**src/rtl/sd_fetch_cntl.sv**
```systemverilog
// Storage-descriptor fetch controller: issues credit-limited pipelined reads to
// sd_memory and re-frames the returned entries into a ready/valid stream.
module sd_fetch_cntl #(
    parameter int ADDR_W      = 10,
    parameter int OP_W        = 2,
    parameter int OPT_NUM     = 3,
    parameter int OPT_TYPE_W  = 8,
    parameter int OPT_VALUE_W = 24,
    parameter int FIFO_DEPTH  = 4,
    parameter int RD_LAT      = 2,
    parameter int MAX_LEN     = 16
) (
    input  logic                           clk,
    input  logic                           reset_poweron,
    input  logic                           xx__sdf__ptr_valid,
    input  logic [ADDR_W-1:0]              xx__sdf__ptr,
    output logic                           sdf__xx__ptr_ready,
    output logic                           sdf__sdm__read,
    output logic [ADDR_W-1:0]              sdf__sdm__addr,
    input  logic                           sdm__sdf__valid,
    input  logic [1:0]                     sdm__sdf__dcntl,
    input  logic [OP_W-1:0]                sdm__sdf__op,
    input  logic [OPT_NUM*OPT_TYPE_W-1:0]  sdm__sdf__option_type,
    input  logic [OPT_NUM*OPT_VALUE_W-1:0] sdm__sdf__option_value,
    output logic                           sdf__xx__valid,
    output logic [1:0]                     sdf__xx__cntl,
    output logic [OP_W-1:0]                sdf__xx__op,
    output logic [OPT_NUM*OPT_TYPE_W-1:0]  sdf__xx__option_type,
    output logic [OPT_NUM*OPT_VALUE_W-1:0] sdf__xx__option_value,
    input  logic                           xx__sdf__ready,
    output logic                           sdf__xx__error
);

    localparam int ENT_W = 2 + OP_W + OPT_NUM*OPT_TYPE_W + OPT_NUM*OPT_VALUE_W;
    localparam int PTR_W = (FIFO_DEPTH > 1) ? $clog2(FIFO_DEPTH) : 1;
    localparam int CNT_W = $clog2(FIFO_DEPTH + 1);
    localparam int LEN_W = $clog2(MAX_LEN + 1);

    typedef enum logic [1:0] {IDLE, FETCH, DRAIN} state_t;

    state_t              state_q, state_d;
    logic [ADDR_W-1:0]   rdAddr_q, rdAddr_d;
    logic [LEN_W-1:0]    issued_q, issued_d;
    logic [LEN_W-1:0]    returned_q, returned_d;
    logic [CNT_W-1:0]    inflight_q, inflight_d;
    logic [CNT_W-1:0]    fifoCount_q, fifoCount_d;
    logic [PTR_W-1:0]    wrPtr_q, wrPtr_d;
    logic [PTR_W-1:0]    rdPtr_q, rdPtr_d;
    logic                read_q, read_d;
    logic [ADDR_W-1:0]   addr_q, addr_d;
    logic                error_q, error_d;
    logic [ENT_W-1:0]    fifoMem [FIFO_DEPTH];

    logic                issue;
    logic                retire;
    logic                push;
    logic                pop;
    logic                creditOk;
    logic [1:0]          pushCntl;
    logic [ENT_W-1:0]    pushEntry;

    // Credit covers both outstanding reads and buffered entries, so a push can never overflow.
    always_comb begin
        state_d     = state_q;
        rdAddr_d    = rdAddr_q;
        issued_d    = issued_q;
        returned_d  = returned_q;
        addr_d      = addr_q;
        read_d      = 1'b0;
        error_d     = 1'b0;
        issue       = 1'b0;
        push        = 1'b0;
        pushCntl    = sdm__sdf__dcntl;
        retire      = sdm__sdf__valid && (inflight_q != '0);
        creditOk    = ({1'b0, inflight_q} + {1'b0, fifoCount_q}) < (CNT_W+1)'(FIFO_DEPTH);

        case (state_q)
            IDLE: begin
                if (xx__sdf__ptr_valid) begin
                    rdAddr_d   = xx__sdf__ptr;
                    issued_d   = '0;
                    returned_d = '0;
                    state_d    = FETCH;
                end
            end
            FETCH: begin
                issue = creditOk && (issued_q < LEN_W'(MAX_LEN));
                if (sdm__sdf__valid) begin
                    push       = 1'b1;
                    returned_d = returned_q + 1'b1;
                    if (sdm__sdf__dcntl[1]) begin
                        state_d = DRAIN;
                    end else if (returned_q == LEN_W'(MAX_LEN - 1)) begin
                        pushCntl = 2'b10;
                        error_d  = 1'b1;
                        state_d  = DRAIN;
                    end
                end
            end
            DRAIN: begin
                if ((inflight_q == '0) || ((inflight_q == CNT_W'(1)) && retire)) begin
                    state_d = IDLE;
                end
            end
            default: state_d = IDLE;
        endcase

        if (issue) begin
            read_d   = 1'b1;
            addr_d   = rdAddr_q;
            rdAddr_d = rdAddr_q + 1'b1;
            issued_d = issued_q + 1'b1;
        end

        inflight_d  = inflight_q + CNT_W'(issue) - CNT_W'(retire);
        pop         = (fifoCount_q != '0) && xx__sdf__ready;
        fifoCount_d = fifoCount_q + CNT_W'(push) - CNT_W'(pop);
        wrPtr_d     = wrPtr_q + PTR_W'(push);
        rdPtr_d     = rdPtr_q + PTR_W'(pop);
        pushEntry   = {pushCntl, sdm__sdf__op, sdm__sdf__option_type, sdm__sdf__option_value};
    end

    always_ff @(posedge clk) begin
        if (reset_poweron) begin
            state_q     <= IDLE;
            rdAddr_q    <= '0;
            issued_q    <= '0;
            returned_q  <= '0;
            inflight_q  <= '0;
            fifoCount_q <= '0;
            wrPtr_q     <= '0;
            rdPtr_q     <= '0;
            read_q      <= 1'b0;
            addr_q      <= '0;
            error_q     <= 1'b0;
        end else begin
            state_q     <= state_d;
            rdAddr_q    <= rdAddr_d;
            issued_q    <= issued_d;
            returned_q  <= returned_d;
            inflight_q  <= inflight_d;
            fifoCount_q <= fifoCount_d;
            wrPtr_q     <= wrPtr_d;
            rdPtr_q     <= rdPtr_d;
            read_q      <= read_d;
            addr_q      <= addr_d;
            error_q     <= error_d;
        end
    end

    // Storage needs no reset: the head is masked to zero whenever the buffer is empty.
    always_ff @(posedge clk) begin
        if (push && !reset_poweron) begin
            fifoMem[wrPtr_q] <= pushEntry;
        end
    end

    assign sdf__xx__ptr_ready = (state_q == IDLE);
    assign sdf__sdm__read     = read_q;
    assign sdf__sdm__addr     = addr_q;
    assign sdf__xx__error     = error_q;
    assign sdf__xx__valid     = (fifoCount_q != '0);
    assign {sdf__xx__cntl, sdf__xx__op, sdf__xx__option_type, sdf__xx__option_value} =
        sdf__xx__valid ? fifoMem[rdPtr_q] : '0;

endmodule

```
**config.mk**
```make
export PLATFORM = ihp-sg13g2
export DESIGN_NAME = sd_fetch_cntl
export DESIGN_NICKNAME = d
export VERILOG_FILES = /design/src/rtl/sd_fetch_cntl.sv
export SDC_FILE = /design/constraint.sdc
export NUM_CORES = 1
export LEC_CHECK = 0
export BUFFER_PORTS_ARGS = -buffer_cell sg13g2_buf_2
export CAP_MARGIN = 20
export CORE_ASPECT_RATIO = 1.25
export CORE_MARGIN = 35
export CORE_UTILIZATION = 35
export DETAILED_ROUTE_END_ITERATION = 12
export GPL_TIMING_DRIVEN = 0
export SLEW_MARGIN = 20
export SYNTH_ARGS = -nofsm -noshare
export SYNTH_HDL_FRONTEND = slang
export SYNTH_SLANG_ARGS = --single-unit
```
**constraint.sdc**
```tcl
create_clock -name clk -period 1.4 [get_ports clk]
set_input_delay 0.21 -clock clk [delete_from_list [all_inputs] [get_ports clk]]
set_output_delay 0.21 -clock clk [all_outputs]
set_load 0.01 [all_outputs]
```
==> summary.md, run 1 <==
| Metric | Value |
|---|---|
| I/O Pins | between 200 and 250 |
| Chip height | 436 um |
| Vias | roughly 13,000 |
| Worst-skew pair later-pin latency | ~0.29 ns |
| Wire length on Metal3 | roughly 35,000 um |
| Startpoint Class | flop |
| Post-layout util | 0.486 |
| Tmin final | about 1.5 ns |
| Grt total ovfl | 0 |
| Fin. Hold Viols | 0 |
| Final setup viols | 96 |
| CP max stage cell | dfrbpq_2 |
| Antenna Nets Post-Route | 0 |
| Max rail drop VDD | around 10 mV |
| Combinational Power Share | 0.136 |
| Detailed Route Iter0 Violations | ~440 |
| Area occupied by multi-input gates | between 10,000 and 15,000 um^2 |
| Area delta synth->final | 37.5% |
| Total power | 35.3 mW |
| Synth unique cells | 36 |
| Mapped Area | around 38,000 um^2 |
| Post-Synthesis Cells | roughly 1,400 |
| Share of cells above drive strength 1 | 0.242 |
| Root buffer cell | buf_16 |
| Vias per cell | around 5.6 |
| Rows | 96 |
| Actual slew at the worst max-slew pin | 0.260 ns |
| Final Skew | around 0.007 ns |
| DP HPWL | between 60,000 and 70,000 um |
| GPL Wtd Cong | roughly 0.52 |
| CP Cell Sequence | buf_1, buf_8, buf_8, buf_16, mux4_1, and2_1, buf_8 |
| Period utilization | 1.07 |
| Number of fill cells | around 5,700 |
| DIE WIDTH | ~360 um |
| Pin count of the biggest net entering global routing | 9 |
| Sw Share | 0.168 |
| HP Class | in2reg |
| Switching Power | about 5.9 mW |
| Dpl ws | -0.742 ns |
| Worst-path clk slew | 0.03 ns |
| Initial antenna violation count | 0 |
| WS Path Type | reg2out |
| # H-tree levels | 3 |
| Synth Register Bits | roughly 440 |
| RSZ-0062 raised after global routing | true |
| Share of the yosys chip area belonging to registers | 0.579 |
| Final Max Slew Viols | 0 |
| GRT Total Usage | 0.0653 |
| Run status | complete, but fails checks |
| Power Density | roughly 680 nW/um^2 |
| FMAX | around 0.67 GHz |
| YS warnings | 1 |
| Violated checks | setup timing |
| Setup slack after layout | -0.100 ns |
| Flop pwr share | 0.567 |
| Final Routed Wirelength | 81,000 um |
| Worst Setup End Kind | primary output |
| Number of port buffers | ~220 |
| Lkg Pwr | just under 4000 nW |
| First-pass detailed-route iteration total | 4 |
| Internal | between 20 and 30 mW |
| Final TNS setup | -4.05 ns |
| Final Net Count | ~2,400 |
| First-pass GRT wire length | 117,000 um |
| CP max FO | 8 |
| Cell mode on critical path | buf_8 |
| Number of max-cap violations | 0 |
| Diode count | 0 |
| Metal4 Wirelength | just over 800 um |
| Total core area | about 110,000 um^2 |
| Worst path max stage delay | approximately 0.25 ns |
| Routed WL per cell | about 36 um |
| CP Data Required Time | around 1.2 ns |
| Routed length on Metal2 | between 40,000 and 50,000 um |
| Crit path arrival time | 1.29 ns |
| Max-fanout violation count | 0 |
| Number of global-route vias before repair | 14,300 |
| Residual DRC count | 0 |
| Max_slew headroom | 0.896 |
| Synth Flop Type | dfrbpq_1 |
| Syn avg cell area | around 27 um^2 |
| Hold_ws | 0.0973 ns |
| CTS Hold Buffers Added | 0 |
| Initial Util | 0.353 |
| Total CTS buffers | 65 |
| Die area | approximately 160,000 um^2 |
| FF+latch area | 21,800 um^2 |
| Num Clock Sinks | 444 |
| CTS tree | done |
| Maximum buffer depth of the clock tree | 3 |
| Clock power frac | 0.297 |
| TAP cells | 0 |
logic make-up (layout without fill, tap and decap cells):
logic type | after synthesis | count (layout) | share of synthesized area
buffers and inverters | 130 | 577 | 0.0492
AND/OR/NAND/NOR | 241 | 241 | 0.0577
flip-flops | 444 | 444 | 0.579
other | 1 | 444 | 0.000193
AO/OA/AOI/OAI | 66 | 66 | 0.0172
XOR/XNOR | 10 | 10 | 0.00387
multiplexers | 495 | 495 | 0.292
cells in the mapped netlist, types with 5 or more instances:
master	count	area share
nor3_1	13	0.0031
xor2_1	5	0.0019
dfrbpq_1	444	0.58
nor2_1	23	0.0044
buf_8	42	0.026
buf_2	20	0.0048
nand3_1	10	0.0024
a21oi_1	32	0.0077
o21ai_1	20	0.0048
nand3b_1	5	0.0017
mux2_1	395	0.19
mux4_1	100	0.10
and2_1	107	0.026
nor2b_1	5	0.0012
nand2b_1	5	0.0012
buf_1	51	0.0099
nand2_1	46	0.0089
xnor2_1	5	0.0019
a22oi_1	7	0.0020
buf_4	10	0.0039
and3_1	6	0.0020
worst max-delay path: cells and delay by family, from the launching register on:
kind | cells | cell delay (ns)
simple gates | 1 | 0.10
buf+inv | 5 | 0.41
mux | 1 | 0.22
flops | 1 | 0.25
cells in the final DEF (no fill, tap or decap), types with 7 or more instances in the layout:
| cell type | instances |
|---|---|
| a21oi_1 | 28 |
| a22oi_1 | 7 |
| and2_1 | 89 |
| and2_2 | 18 |
| buf_1 | 64 |
| buf_16 | 168 |
| buf_2 | 236 |
| buf_4 | 11 |
| buf_8 | 93 |
| dfrbpq_1 | 437 |
| dfrbpq_2 | 7 |
| mux2_1 | 395 |
| mux4_1 | 100 |
| nand2_1 | 42 |
| nand3_1 | 10 |
| nor2_1 | 22 |
| nor3_1 | 12 |
| o21ai_1 | 20 |
| tiehi | 444 |
metal layers:
layer / vias up / GRT usage / part of all wire
Metal1: 6841 / - / -
Metal2: 5862 / 0.164 / 0.56
Metal3: 88 / 0.103 / 0.43
Metal5: - / 0 / 0
Metal4: 0 / 0.000316 / 0.0099
worst paths after layout:
check	from	end	slack (ns)	cells past startpoint
setup / recovery	rdPtr_q[0]$_SDFF_PP0_	sdf__xx__option_value[28]	-0.10	7
hold reg to reg	state_q[1]$_SDFFE_PP0P_	state_q[0]$_SDFFE_PP0P_	0.27	1
setup reg to reg	state_q[1]$_SDFFE_PP0P_	fifoMem[2][37]$_DFFE_PP_	0	11
hold / removal	xx__sdf__ptr[3]	rdAddr_q[3]$_SDFFE_PP0P_	0.1	3
registers in the layout (all words and copies together), names as in the netlist:
| signal | flops |
|---|---|
| fifoCount_q | 3 |
| issued_q | 5 |
| rdPtr_q | 2 |
| state_q | 2 |
| sdf__sdm__addr | 10 |
| inflight_q | 3 |
| rdAddr_q | 10 |
| returned_q | 5 |
| sdf__sdm__read | 1 |
| wrPtr_q | 2 |
| sdf__xx__error | 1 |
| fifoMem | 400 |
power by group through the flow:
stage / registers, mW / logic [mW] / clock network, mW
finish: 20.0 / 4.79 / 10.5
global route: 20.1 / 5.16 / 11.1
CTS: 20.0 / 4.69 / 10.6
detailed placement: 20.1 / 3.93 / 0
global placement: 20.1 / 3.80 / 0
floorplan: 19.9 / 2.80 / 0
through the flow:
stage | std cells | area (um^2)
finish | 2277 | 51600
global route | 2277 | 51600
CTS | 2258 | 50600
detailed placement | 2137 | 43400
global placement | 2054 | 42800
floorplan | 1830 | 40800
layout make-up:
class,count,area share
clock buffer,65,0.0571
clock inverter,1,0.000211
inverter,4,0.000422
sequential,444,0.422
multi-input combinational,812,0.272
timing repair buffer,403,0.141
tie,444,0.0624
buffer,104,0.0451
timing repair:
action,4_1_cts,5_1_grt
endpoints found under the setup margin,457,495
pin swaps,46,11
resized for setup,416,107
setup buffers,68,42
cloned,0,0
No activity file was read; power rests on OpenSTA's default activity.
==> run 2: changes to the inputs <==
- CTS_CLUSTER_DIAMETER: default -> 40
- clock period: 1.4 -> 1.95 ns (I/O delays scaled with it)
==> run 2 against run 1 <==
The flow finishes with violations (fanout limit). Clock skew rose by 0.021 ns. Cell count grew 1.7%. Combinational power decreased by 41%. First-iteration DRC count decreased by 1.1%.
==> summary.md, run 2 (synthesis gave the netlist of run 1 again) <==
| Metric | Value |
|---|---|
| Vias | 12,700 (-0.48%) |
| Final Max Slew Viols | 0 (unchanged) |
| Final Cell Area | 49,700 um^2 (-3.8%) |
| Antenna Nets Post-Route | 0 (unchanged) |
| Final Routed Wirelength | 79,500 um (-1.9%) |
| I/O Pins | 229 (unchanged) |
| Startpoint Class | flop |
| Routed length on Metal2 | 44,600 um (-1.5%) |
| Initial Util | 0.353 (unchanged) |
| Commonest non-fill, non-tap cells in the layout | 444 x tiehi, 443 x dfrbpq_1, 395 x mux2_1 |
| RSZ-0062 raised after global routing | false |
| Power Density | 608 nW/um^2 (-11%) |
| Number of max-cap violations | 0 (unchanged) |
| # H-tree levels | 4 (+1) |
| TAP cells | 0 (unchanged) |
| Initial antenna violation count | 0 (unchanged) |
| Tmin final | roughly 1.8 ns |
| Hold wc startpoint | xx__sdf__ptr[3] |
| Period utilization | 0.930 |
| Final setup viols | 0 (-100%) |
| Grt total ovfl | 0 (unchanged) |
| GR peak layer | Metal2 |
| Detailed Route Iter0 Violations | 436 (-1.1%) |
| FMAX | between 0.5 and 0.6 GHz |
| Largest Register | fifoMem |
| Metal3 Usage GRT | 0.103 (-0.000381) |
| Run status | complete, but fails checks |
| Fin. Hold Viols | 0 (unchanged) |
| Area delta synth->final | 32.3% |
| Worst Setup End Kind | flop |
| Number of global-route vias before repair | 14,400 (+0.77%) |
| Actual slew at the worst max-slew pin | 0.328 ns (+0.0679 ns) |
| Diode count | 0 (unchanged) |
| Pin count of the biggest net entering global routing | 17 (+8) |
| Worst-skew pair later-pin latency | 0.35 ns (+0.06 ns) |
| Final TNS setup | 0 ns (+4.05 ns) |
| Total core area | 106,000 um^2 (unchanged) |
| Worst-path clk slew | 0.02 ns (about the same) |
| Chip height | 436 um (unchanged) |
| Max rail drop VDD | 12.8 mV (+28%) |
| Num Clock Sinks | 444 (unchanged) |
| Hold_ws | 0.146 ns (+0.0490 ns) |
| CP max FO | 8 (unchanged) |
| First-pass detailed-route iteration total | 4 (unchanged) |
| Violated checks | fanout limit |
| Total CTS buffers | 109 (+68%) |
| Final Skew | 0.0285 ns (+0.0215 ns) |
| Metal2 GRT Util | 0.161 (-0.00322) |
| Max-fanout violation count | 1 (+1) |
| GPL Wtd Cong | 0.517 (unchanged) |
| Vias per cell | 5.50 (-2.2%) |
| DP HPWL | 61,600 um (unchanged) |
| Maximum buffer depth of the clock tree | 3 (unchanged) |
| CP Data Required Time | 2.17 ns (+0.98 ns) |
| Total power | 30.2 mW (-14%) |
| Share of cells above drive strength 1 | 0.223 (-0.0192) |
| Metal4 Resource Use GR | 0 (-0.000316) |
| DIE WIDTH | 363 um (unchanged) |
| Cells after DPL | 2,137 (unchanged) |
| Non-Filler Instances | 2,316 (+1.7%) |
| Commonest non-fill, non-tap cell in the layout | tiehi |
| Final Net Count | 2,362 (-1.3%) |
| Placed Area | 43,400 um^2 (unchanged) |
| Worst Setup SP | state_q[1]$_SDFFE_PP0P_ |
| Number of flip-flops in the largest register | 400 (unchanged) |
| WS Path Type | reg2reg |
| Root buffer cell | buf_16 |
| FF-to-FF Start | state_q[1]$_SDFFE_PP0P_ |
| Max_slew headroom | 0.869 (-0.0271) |
| Wire length on Metal3 | 34,300 um (-1.5%) |
| HP Class | in2reg |
| Lkg Pwr | 3940 nW (+0.49%) |
| Crit path arrival time | 2.03 ns (+0.74 ns) |
| Rows | 96 (unchanged) |
| Number of port buffers | 224 (unchanged) |
| Metal4 Wirelength | 478 um (-41%) |
| Routed WL per cell | 34.3 um (-3.5%) |
| CTS tree | done |
| GRT Total Usage | 0.0644 (-0.000895) |
| Residual DRC count | 0 (unchanged) |
| First-pass GRT wire length | 115,000 um (-1.3%) |
| Die area | 158,000 um^2 (unchanged) |
## run 2: changes by cell type in the layout (fill, tap and decap cells not counted), moves of 6 or more
cell / delta
inv_2: +29
buf_16: -49
inv_4: +8
buf_1: +29
inv_1: +11
buf_8: -26
and2_1: +16
buf_2: +23
buf_4: +13
and2_2: -16
dfrbpq_2: -6
dfrbpq_1: +6
## run 2: metrics by stage
stage                util  worst slack (ns)
floorplan               -             0.658
global placement    0.403             0.124
detailed placement  0.408            -0.275
CTS                 0.467           0.00500
global route        0.467           0.00481
finish              0.467             0.137
## run 2: path summary, 6_finish.rpt
check	to	slack, ns	cells after the start
setup reg to reg	fifoMem[2][65]$_DFFE_PP_	0.14	11
hold reg to reg	returned_q[3]$_SDFFE_PP0P_	0.27	1
setup / recovery	fifoMem[2][65]$_DFFE_PP_	0.14	11
hold / removal	rdAddr_q[3]$_SDFFE_PP0P_	0.15	3
## run 2: what timing repair did
action	in CTS	in global routing
endpoints found under the setup margin	129	72
hold endpoints to repair	0	1
setup buffers	0	0
cloned	0	0
gates resized for setup	61	15
pin swaps	1	0
hold buffers	0	1
## run 2: worst max-delay path, stage by stage (launching register included)
cell and delay [ns]:
dfrbpq_1 0.16, buf_4 0.08, nand3b_1 0.12, buf_2 0.11
buf_4 0.08, buf_1 0.16, nor4_1 0.15, buf_2 0.14
buf_8 0.12, buf_8 0.10, buf_1 0.25, mux2_1 0.23
## run 2: cell type report
cell class              count  area, um^2
clock buffers             131        5620
multi-input cells         812       13900
fillers                  5901       56600
plain buffers             124        1860
repair buffers            308        2890
flip-flops and latches    444       21800
tie cells                 444        3220
inverters                   4        21.8
clock inverters            49         368
## run 2: routing by layer
metal	up-vias	part of all wire
Metal1	6844	-
Metal2	5797	0.56
Metal3	89	0.43
Metal4	0	0.0060
Metal5	-	0
## run 2: power breakdown
| group | internal [mW] | switching [mW] | total, mW |
|---|---|---|---|
| clock | 9.30 | 3.68 | 13.0 |
| sequential | 14.0 | 0.396 | 14.4 |
| combinational | 1.75 | 1.10 | 2.85 |
